### src/rtl/ballot_collector_pkg.sv
// ballot_collector_pkg: FSM state encoding and ballot-bus slot helper shared by the collector.
package ballot_collector_pkg;

    typedef enum logic {
        COLLECT = 1'b0,
        FULL    = 1'b1
    } state_t;

    function automatic int slot_lo(input int idx, input int width);
        return idx * width;
    endfunction

endpackage

### src/rtl/ballot_collector_count.sv
// ballot_collector_count: population count of a W-bit vector.
module ballot_collector_count #(
    parameter int W  = 4,
    parameter int CW = $clog2(W + 1)
) (
    input  logic [W-1:0]  bits,
    output logic [CW-1:0] cnt
);

    always_comb begin
        cnt = '0;
        for (int i = 0; i < W; i++)
            cnt = cnt + CW'(bits[i]);
    end

endmodule

### src/rtl/ballot_collector_decoder.sv
// ballot_collector_decoder: binary index to one-hot decoder.
module ballot_collector_decoder #(
    parameter int N = 2
) (
    input  logic [N-1:0]    idx,
    output logic [2**N-1:0] onehot
);

    assign onehot = {{(2**N-1){1'b0}}, 1'b1} << idx;

endmodule

### src/rtl/ballot_collector.sv
// ballot_collector: gathers one ballot per voter into a bus for the tally stage.
// BALLOT_DUP_REJECT_EN: keep first ballot per voter and pulse dup_err; otherwise last ballot wins.
module ballot_collector
    import ballot_collector_pkg::*;
#(
    parameter int N = 2,
    parameter int M = 2
) (
    input  logic              clk,
    input  logic              rst_n,
    input  logic              in_valid,
    output logic              in_ready,
    input  logic [M-1:0]      in_voter,
    input  logic [N-1:0]      in_cand,
    input  logic              clear,
    output logic [(2**M)*N-1:0] vote,
    output logic              vote_valid,
    input  logic              vote_ack,
    output logic [M:0]        filled,
    output logic              dup_err
);

    localparam int V = 2**M;

    state_t         state;
    logic [V-1:0]   fmap;
    logic [V-1:0]   hot;
    logic [V-1:0]   nxt_map;
    logic           accept;
    logic           dup;
    logic           store;

    ballot_collector_decoder #(.N(M)) u_dec (
        .idx    (in_voter),
        .onehot (hot)
    );

    ballot_collector_count #(.W(V), .CW(M + 1)) u_cnt (
        .bits (fmap),
        .cnt  (filled)
    );

    assign in_ready   = state == COLLECT;
    assign vote_valid = state == FULL;
    assign accept     = in_valid && in_ready;
    assign dup        = |(fmap & hot);
    assign nxt_map    = fmap | hot;

`ifdef BALLOT_DUP_REJECT_EN
    logic dup_q;
    assign dup_err = dup_q;
    assign store   = accept && !dup;
`else
    assign dup_err = 1'b0;
    assign store   = accept;
`endif

    // clear outranks both acceptance and vote_ack, so a coincident ballot is dropped
    always_ff @(posedge clk or negedge rst_n) begin
        if (!rst_n) begin
            state <= COLLECT;
            fmap  <= '0;
            vote  <= '0;
`ifdef BALLOT_DUP_REJECT_EN
            dup_q <= 1'b0;
`endif
        end else if (clear || (state == FULL && vote_ack)) begin
            state <= COLLECT;
            fmap  <= '0;
            vote  <= '0;
`ifdef BALLOT_DUP_REJECT_EN
            dup_q <= 1'b0;
`endif
        end else begin
`ifdef BALLOT_DUP_REJECT_EN
            dup_q <= accept && dup;
`endif
            if (store)
                vote[slot_lo(int'(in_voter), N) +: N] <= in_cand;
            if (accept) begin
                fmap <= nxt_map;
                if (&nxt_map)
                    state <= FULL;
            end
        end
    end

endmodule

### config.mk
export PLATFORM = asap7
export DESIGN_NAME = ballot_collector
export DESIGN_NICKNAME = d
export VERILOG_FILES = /design/src/rtl/ballot_collector_pkg.sv /design/src/rtl/ballot_collector_count.sv /design/src/rtl/ballot_collector_decoder.sv /design/src/rtl/ballot_collector.sv
export SDC_FILE = /design/constraint.sdc
export NUM_CORES = 1
export LEC_CHECK = 0
export ABC_AREA = 1
export BUFFER_PORTS_ARGS = -buffer_cell BUFx2_ASAP7_75t_R
export CAP_MARGIN = 10
export CORE_MARGIN = 1
export CORE_UTILIZATION = 52
export CORNER = TC
export CTS_CLUSTER_DIAMETER = 8
export DETAILED_ROUTE_END_ITERATION = 7
export PLACE_DENSITY_LB_ADDON = 0.25
export SLEW_MARGIN = 20
export SYNTH_ARGS = -nofsm -noshare
export SYNTH_HDL_FRONTEND = slang
export SYNTH_SLANG_ARGS = --single-unit
### constraint.sdc
# times in ps, capacitances in fF
create_clock -name clk -period 300 [get_ports clk]
set_clock_uncertainty 5 [all_clocks]
set_input_delay 60 -clock clk [delete_from_list [all_inputs] [get_ports clk]]
set_output_delay 60 -clock clk [all_outputs]
set_load 2 [all_outputs]
==> results.sh, run 1 <==
export IMPL_layout_common_cells="BUFx2, INVx1, DFFASRHQNx1, TIEHIx1, NAND2x1"
export IMPL_final_area_um2=14.38
export IMPL_drtAntennaViolNets=0
export IMPL_drv_slew=0
export IMPL_relSlewSlack_pct=78.17
export IMPL_io_pins=23
export IMPL_row_count=16
export IMPL_dp_final_hpwl_um=153.2
export IMPL_ys_ff_latch=13
export IMPL_hold_viol=0
export IMPL_synth_area_top_cells="DFFASRHQNx1, NAND2x1, OAI21x1"
export IMPL_clk_latency_ps=41
export IMPL_portBuffers=21
export IMPL_start_util_pct=55.95
export IMPL_max_slew_worst_pin_slew_ps=69.86
export IMPL_grt_setup_unrepaired="no"
export IMPL_routed_wl_m3_um=84
export IMPL_nFillCells=135
export IMPL_register_area_um2=4.928
export IMPL_finalSetupTns_ps=0
export IMPL_setup_viol=0
export IMPL_synth_area_um2=11.10
export IMPL_die_h_um=6.619
export IMPL_critPathLaunchType="register"
export IMPL_place_congestion=0.4954
export IMPL_worst_path_buf_inv=1
export IMPL_synth_cells=83
export IMPL_drv_cap=0
export IMPL_fin_crit_sh_pct=98.02
export IMPL_htreeDepth=1
export IMPL_layout_drive_gt1_share_pct=36.13
export IMPL_worst_ep_arrival_time_ps=229
export IMPL_power_density_nw_per_um2=6074
export IMPL_cts_buffers=3
export IMPL_peakVddDrop_uv=2586
export IMPL_worstHoldPathType="primary input to asynchronous set/reset pin"
export IMPL_p_leak_uw=0.01024
export IMPL_maxUsedRoutingLayer="M5"
export IMPL_synth_top_cell_area_share_pct=44.42
export IMPL_reg2reg_setup_slack_ps=78
export IMPL_drc=0
export IMPL_coreArea_um2=19.83
export IMPL_dpl_cell_area_um2=13.92
export IMPL_clock_sinks=13
export IMPL_track_usage_pct=5.584
export IMPL_path_cells="XNOR2x2 -> FAx1 -> XOR2x2 -> BUFx6f"
export IMPL_slowest_delay_ps=70
export IMPL_grt_pass1_vias=744
export IMPL_die_w_um=6.619
export IMPL_critPathMaxFanout=3
export IMPL_n_antenna_cell=0
export IMPL_run_status="finished clean"
export IMPL_synth_warning_count=1
export IMPL_fmax_mhz=3401
export IMPL_grt_pass1_wl_um=307
export IMPL_syn2layout_area_growth_pct=29.57
export IMPL_timing_critical_path_max_delay_family="XOR/XNOR gates"
export IMPL_wire_per_inst_um=1.146
export IMPL_multi_input_area_um2=5.030
export IMPL_synth_avg_cell_area_um2=0.1337
export IMPL_drt_total_wl_um=173
export IMPL_final_nets=130
export IMPL_end_kind="output port"
export IMPL_cts_buffer_depth=2
export IMPL_critical_path_class="register to output port"
export IMPL_wirelength_m2_um=60
export IMPL_clk_pin_slew_worst_paths_ps=24
export IMPL_die_area_um2=43.81
export IMPL_dr_total_vias=734
export IMPL_synth_cell_types=21
export IMPL_timing_hold_ws_ps=11.64
export IMPL_synth_area_leader_cell="DFFASRHQNx1"
export IMPL_mostFrequentLayoutCell="BUFx2"
export IMPL_postCtsHoldBufs=0
export IMPL_tritoncts="done"
export IMPL_wl_m4_um=19
export IMPL_critPathSlowestCell="DFFASRHQNx1"
export IMPL_drt_first_pass_iters=2
export IMPL_cts_root_buf="BUFx2"
export IMPL_viasPerCell=4.861
export IMPL_synth_seq_area_share_pct=44.42
export IMPL_crit_required_ps=235
export IMPL_drt_iter0_markers=21
export IMPL_gr_total_overflow=0
export IMPL_grt_max_degree=14
export IMPL_period_minus_slack_ps=294.1
-- cell usage after synthesis, drive strengths merged --
cell type,count
AND3,1
FA,1
NAND2,11
NAND3,1
AND2,6
XOR2,1
AO21,4
DFFASRHQN,13
XNOR2,1
NOR2,5
TIELO,1
AOI21,6
OAI21,8
OA21,3
INV,18
TIEHI,1
BUF,2
-- metrics by stage --
stage / util [%] / worst slack [ps] / total power, uW / instances
floorplan: - / 58.60 / 51.99 / 95
global placement: 70.22 / 43.89 / 58.05 / 146
detailed placement: 70.22 / 40.27 / 58.41 / 146
CTS: 72.13 / 2.371 / 87.35 / 151
global route: 72.50 / 0.05929 / 90.76 / 151
finish: 72.50 / 5.942 / 87.31 / 151
-- report_power, final --
part	switching (uW)	leakage (uW)	total [uW]	internal, uW
Clock	15.8	0.000273	29.3	13.5
Sequential	1.70	0.00189	34.4	32.7
Combinational	14.0	0.00807	23.6	9.59
Total	31.5	0.0102	87.3	55.8
-- worst reg2reg max path, stage delays in order (launching register included) --
cell         delay [ps]
DFFASRHQNx1          83
INVx4                13
AOI21x1              37
INVx4                21
AO21x2               32
OAI21x1              14
-- state kept, by name, indices dropped and copies added, names as in the netlist --
| signal | cells |
|---|---|
| vote | 8 |
| fmap | 4 |
| vote_valid | 1 |
-- repair_timing --
action	4_1_cts	5_1_grt
setup buffers	1	0
pin swaps	0	2
resized for setup	0	2
setup endpoints to repair	2	1
-- kinds of logic after synthesis --
kind of cell               count (synthesis)  share of synthesized area, %
and+or+nand+nor                           24                         19.58
AOI/OAI and AO/OA                         21                         21.02
buffers and inverters                     20                         9.461
DFF                                       13                         44.42
xor gates and xnor gates                   2                         2.891
other                                      2                        0.7884
adders and majority gates                  1                         1.840
-- layer usage --
layer	GRT usage, %	up-vias
M1	-	305
M2	11.02	378
M3	11.08	39
M4	2.843	12
M5	2.510	0
M6	0	0
M7	0	-
-- final timing paths --
kind / from / to / cells after the start
max reg2reg: vote_valid / vote[5] / 5
min: rst_n / vote_valid / 1
max in group asynchronous: rst_n / vote[7] / 1
max: fmap[0] / filled[1] / 4
min in group clk: vote[2] / vote[2] / 1
min reg2reg: vote[2] / vote[2] / 1
-- cell type report --
type | count | area share (%)
clock buffers | 4 | 2.028
inverters | 18 | 6.187
multi-input cells | 48 | 34.99
flip-flops and latches | 13 | 34.28
well taps | 32 | 6.491
tie cells | 14 | 4.260
repair buffers | 22 | 11.76
No activity file was read; power rests on OpenSTA's default activity.
==> run 2: changes to the inputs <==
- PLACE_DENSITY: unset -> 0.83
- PLACE_DENSITY_LB_ADDON: 0.25 -> unset
- clock period: 300 -> 360 ps (I/O delays scaled with it)
==> results.sh, run 2 (synthesized netlist as in run 1, its figures left out) <==
export IMPL_run_status="finished clean"
export IMPL_setup_viol=0
export IMPL_clk_pin_slew_worst_paths_ps=24
export IMPL_drv_cap=0
export IMPL_relSlewSlack_pct=78.71
export IMPL_p_leak_uw=0.009826
export IMPL_layout_setup_ws_ps=40.62
export IMPL_power_density_nw_per_um2=5095
export IMPL_die_area_um2=43.81
export IMPL_crit_required_ps=283
export IMPL_drv_slew=0
export IMPL_slowest_delay_ps=79
export IMPL_n_antenna_cell=0
export IMPL_critPathSlowestCell="DFFASRHQNx1"
export IMPL_critPathMaxFanout=4
export IMPL_worstHoldPathType="primary input to asynchronous set/reset pin"
export IMPL_mostFrequentLayoutCell="BUFx2"
export IMPL_dpl_cell_area_um2=13.92
export IMPL_fmax_mhz=3131
export IMPL_end_kind="output port"
export IMPL_max_slew_worst_pin_slew_ps=68.14
export IMPL_pre_cts_slack_ps=88.92
export IMPL_fin_crit_sh_pct=88.72
export IMPL_final_nets=129
export IMPL_largest_reg_flops=8
export IMPL_die_w_um=6.619
export IMPL_cts_buffer_depth=2
export IMPL_hold_viol=0
export IMPL_grt_pass1_vias=779
export IMPL_gr_total_overflow=0
export IMPL_portBuffers=21
export IMPL_period_minus_slack_ps=319.4
export IMPL_grt_pass1_wl_um=326
export IMPL_syn2layout_area_growth_pct=28.13
export IMPL_critPathLaunchType="register"
export IMPL_final_area_um2=14.22
export IMPL_clock_sinks=13
export IMPL_place_congestion=0.4895
export IMPL_drt_iter0_markers=6
export IMPL_viasPerCell=5.153
export IMPL_dr_total_vias=773
export IMPL_clk_latency_ps=41
export IMPL_cts_resized=0
export IMPL_die_h_um=6.619
export IMPL_layout_drive_gt1_share_pct=35.59
export IMPL_worst_path_buf_inv=1
export IMPL_dp_final_hpwl_um=162.6
export IMPL_peakVddDrop_uv=2302
export IMPL_drt_total_wl_um=185
export IMPL_path_cells="XNOR2x2 -> FAx1 -> XOR2x2 -> BUFx2"
export IMPL_cts_buffers=3
export IMPL_tritoncts="done"
export IMPL_finalPower_uw=72.43
export IMPL_critical_path_class="register to output port"
export IMPL_layout_common_cells="BUFx2, INVx1, DFFASRHQNx1, TIEHIx1, NAND2x1"
export IMPL_htreeDepth=1
export IMPL_grt_setup_unrepaired="no"
export IMPL_drt_first_pass_iters=2
export IMPL_finalSetupTns_ps=0
export IMPL_track_usage_pct=6.012
export IMPL_drc=0
export IMPL_wire_per_inst_um=1.233
export IMPL_coreArea_um2=19.83
export IMPL_top_register="vote"
export IMPL_nFillCells=109
export IMPL_worst_ep_arrival_time_ps=242
export IMPL_timing_critical_path_max_delay_family="flip-flops"
export IMPL_post_cts_setup_buffers=0
export IMPL_drtAntennaViolNets=0
export IMPL_postCtsHoldBufs=0
export IMPL_start_util_pct=55.95
export IMPL_cts_root_buf="BUFx2"
export IMPL_grt_max_degree=14
export IMPL_row_count=16
export IMPL_io_pins=23
[run 2: cell count changes in the layout (fill, tap and decap cells not counted), sizes merged]
| cell | before | now |
|---|---|---|
| BUF | 26 | 25 |
[run 2: final timing paths]
kind	start	to	slack, ps	depth (start not counted)
min in group clk	vote[6]	vote[6]	50	1
min reg2reg	vote[6]	vote[6]	50	1
max reg2reg	vote_valid	vote[5]	137	5
max	fmap[1]	filled[1]	41	4
max in group asynchronous	rst_n	vote[7]	307	1
min	rst_n	vote_valid	23	1
[run 2: power by group]
group / internal [uW] / switching, uW
registers: 27.3 / 1.65
clock network: 11.3 / 13.4
logic: 7.53 / 11.3
[run 2: cell type report]
type / count / area [um^2] / share of cell area [%]
well taps: 32 / 0.9331 / 6.564
inverters: 18 / 0.8894 / 6.256
clock buffers: 4 / 0.2916 / 2.051
tie cells: 14 / 0.6124 / 4.308
flip-flops and latches: 13 / 4.928 / 34.67
multi-input cells: 48 / 5.030 / 35.38
repair buffers: 21 / 1.531 / 10.77
[run 2: stage by stage]
stage	hold WS [ps]	util [%]	instances
final	22.86	71.69	150
after floorplan	45.84	-	95
after global placement	51.16	70.22	146
after detailed placement	52.01	70.22	146
after global routing	21.88	71.69	150
after CTS	23.42	71.69	150
[run 2: layer usage]
metal	routed length (um)	up-vias	track usage, %
M7	0	-	0
M6	0	0	0
M1	-	303	-
M5	13	0	3.514
M2	61	420	10.82
M4	15	15	2.647
M3	94	35	12.50
==> run 3: changes to the inputs <==
- CELL_PAD_IN_SITES_DETAIL_PLACEMENT: unset -> 1
- CELL_PAD_IN_SITES_GLOBAL_PLACEMENT: unset -> 2
- CORE_UTILIZATION: 52 -> 30
- PLACE_DENSITY: 0.83 -> 0.8
- clock period: 360 -> 280 ps (I/O delays scaled with it)
==> results.sh, run 3 (synthesized netlist as in run 1, its figures left out) <==
export IMPL_fin_crit_sh_pct=101.0
export IMPL_layout_common_cells="BUFx2, INVx1, DFFASRHQNx1, TIEHIx1, NAND2x1"
export IMPL_row_count=22
export IMPL_worst_ep_arrival_time_ps=222
export IMPL_p_leak_uw=0.01041
export IMPL_track_usage_pct=4.331
export IMPL_gr_total_overflow=0
export IMPL_grt_pass1_vias=785
export IMPL_max_slew_worst_pin_slew_ps=68.10
export IMPL_cts_buffer_depth=2
export IMPL_drt_first_pass_iters=2
export IMPL_n_antenna_cell=0
export IMPL_syn2layout_area_growth_pct=33.51
export IMPL_slowest_delay_ps=64
export IMPL_clk_pin_slew_worst_paths_ps=24
export IMPL_period_minus_slack_ps=282.8
export IMPL_critPathMaxFanout=2
export IMPL_critical_path_class="register to output port"
export IMPL_finalSetupTns_ps=-2.825
export IMPL_clock_sinks=13
export IMPL_place_congestion=0.4568
export IMPL_drc=0
export IMPL_die_area_um2=65.30
export IMPL_timing_critical_path_max_delay_family="XOR/XNOR gates"
export IMPL_nFillCells=238
export IMPL_run_status="complete, but fails checks"
export IMPL_critPathSlowestCell="DFFASRHQNx1"
export IMPL_dr_total_vias=757
export IMPL_dp_final_hpwl_um=180.8
export IMPL_tritoncts="done"
export IMPL_routed_wl_m3_um=101
export IMPL_layout_setup_ws_ps=-2.825
export IMPL_worst_path_buf_inv=1
export IMPL_cts_root_buf="BUFx2"
export IMPL_power_density_nw_per_um2=6383
export IMPL_clk_latency_ps=41
export IMPL_critPathLaunchType="register"
export IMPL_drt_total_wl_um=204
export IMPL_crit_required_ps=219
export IMPL_drt_iter0_markers=12
export IMPL_wire_per_inst_um=1.244
export IMPL_io_pins=23
export IMPL_violations="negative setup slack"
export IMPL_htreeDepth=1
export IMPL_top_register="vote"
export IMPL_relSlewSlack_pct=78.72
export IMPL_die_w_um=8.081
export IMPL_coreArea_um2=35.93
export IMPL_wirelength_m2_um=81
export IMPL_die_h_um=8.081
export IMPL_path_cells="XNOR2x2 -> FAx1 -> XOR2x2 -> BUFx6f"
export IMPL_viasPerCell=4.616
export IMPL_start_util_pct=30.88
export IMPL_wl_m4_um=10
export IMPL_grt_setup_unrepaired="yes"
export IMPL_fmax_mhz=3536
export IMPL_hold_viol=0
export IMPL_mostFrequentLayoutCell="BUFx2"
export IMPL_peakVddDrop_uv=1315
export IMPL_end_kind="output port"
export IMPL_timing_hold_ws_ps=7.193
export IMPL_largest_reg_flops=8
export IMPL_drtAntennaViolNets=0
export IMPL_worstHoldPathType="primary input to asynchronous set/reset pin"
export IMPL_portBuffers=21
export IMPL_drv_cap=0
export IMPL_final_nets=131
export IMPL_grt_max_degree=14
export IMPL_setup_viol=1
export IMPL_grt_pass1_wl_um=355
export IMPL_cts_buffers=3
export IMPL_layout_drive_gt1_share_pct=36.67
export IMPL_drv_slew=0
run 3: changes by cell type in the layout (fill, tap and decap cells not counted), sizes merged:
cell / delta
BUF: +2
run 3: cell type report:
| class | instances | area, um^2 | area share [%] |
|---|---|---|---|
| well taps | 44 | 1.283 | 8.661 |
| flip-flops and latches | 13 | 4.928 | 33.27 |
| inverters | 18 | 0.8894 | 6.004 |
| clock buffers | 4 | 0.2916 | 1.969 |
| multi-input cells | 48 | 5.030 | 33.96 |
| repair buffers | 23 | 1.779 | 12.01 |
| tie cells | 14 | 0.6124 | 4.134 |
run 3: final timing paths:
kind	from	depth (start not counted)	end	slack, ps
max	fmap[0]	4	filled[1]	-3
min	rst_n	1	vote_valid	7
max reg2reg	vote_valid	5	vote[0]	59
min reg2reg	vote[6]	1	vote[6]	50
max in group asynchronous	rst_n	1	vote[5]	242
min in group clk	clear	3	fmap[2]	48
run 3: where the power goes:
part           total, uW  leakage, uW  internal [uW]  switching (uW)
sequential          36.8      0.00189           35.0            1.75
clock               32.1     0.000273           14.5            17.5
combinational       25.7      0.00824           10.5            15.2
run 3: what timing repair did:
item / 4_1_cts / 5_1_grt
resized for setup: 1 / 1
hold buffers: 0 / 0
setup buffers: 1 / 0
setup endpoints to repair: 2 / 2
run 3: metrics by stage:
stage	util (%)	total power (uW)	setup WS [ps]	cells	cell area (um^2)
6_report	41.23	94.56	-2.825	164	14.81
5_1_grt	41.23	98.41	-11.29	164	14.81
4_1_cts	41.07	94.93	-5.749	164	14.76
3_5_place_dp	39.98	63.18	33.16	159	14.36
3_3_place_gp	39.98	62.81	38.22	159	14.36
2_1_floorplan	-	55.70	42.60	95	11.62
run 3: routing by layer:
layer | up-vias | track usage, % | share of wire, %
M6 | 0 | 0 | 0
M4 | 12 | 1.573 | 4.9
M1 | 307 | - | -
M5 | 0 | 2.247 | 4.9
M7 | - | 0 | 0
M3 | 29 | 8.208 | 50
M2 | 409 | 9.267 | 40
run 3: worst reg2reg max path, stage by stage, from the launching register on:
cell	delay [ps]
DFFASRHQNx1	82
INVx4	13
AOI21x1	37
AND2x2	42
NAND2x1	14
OAI21x1	10
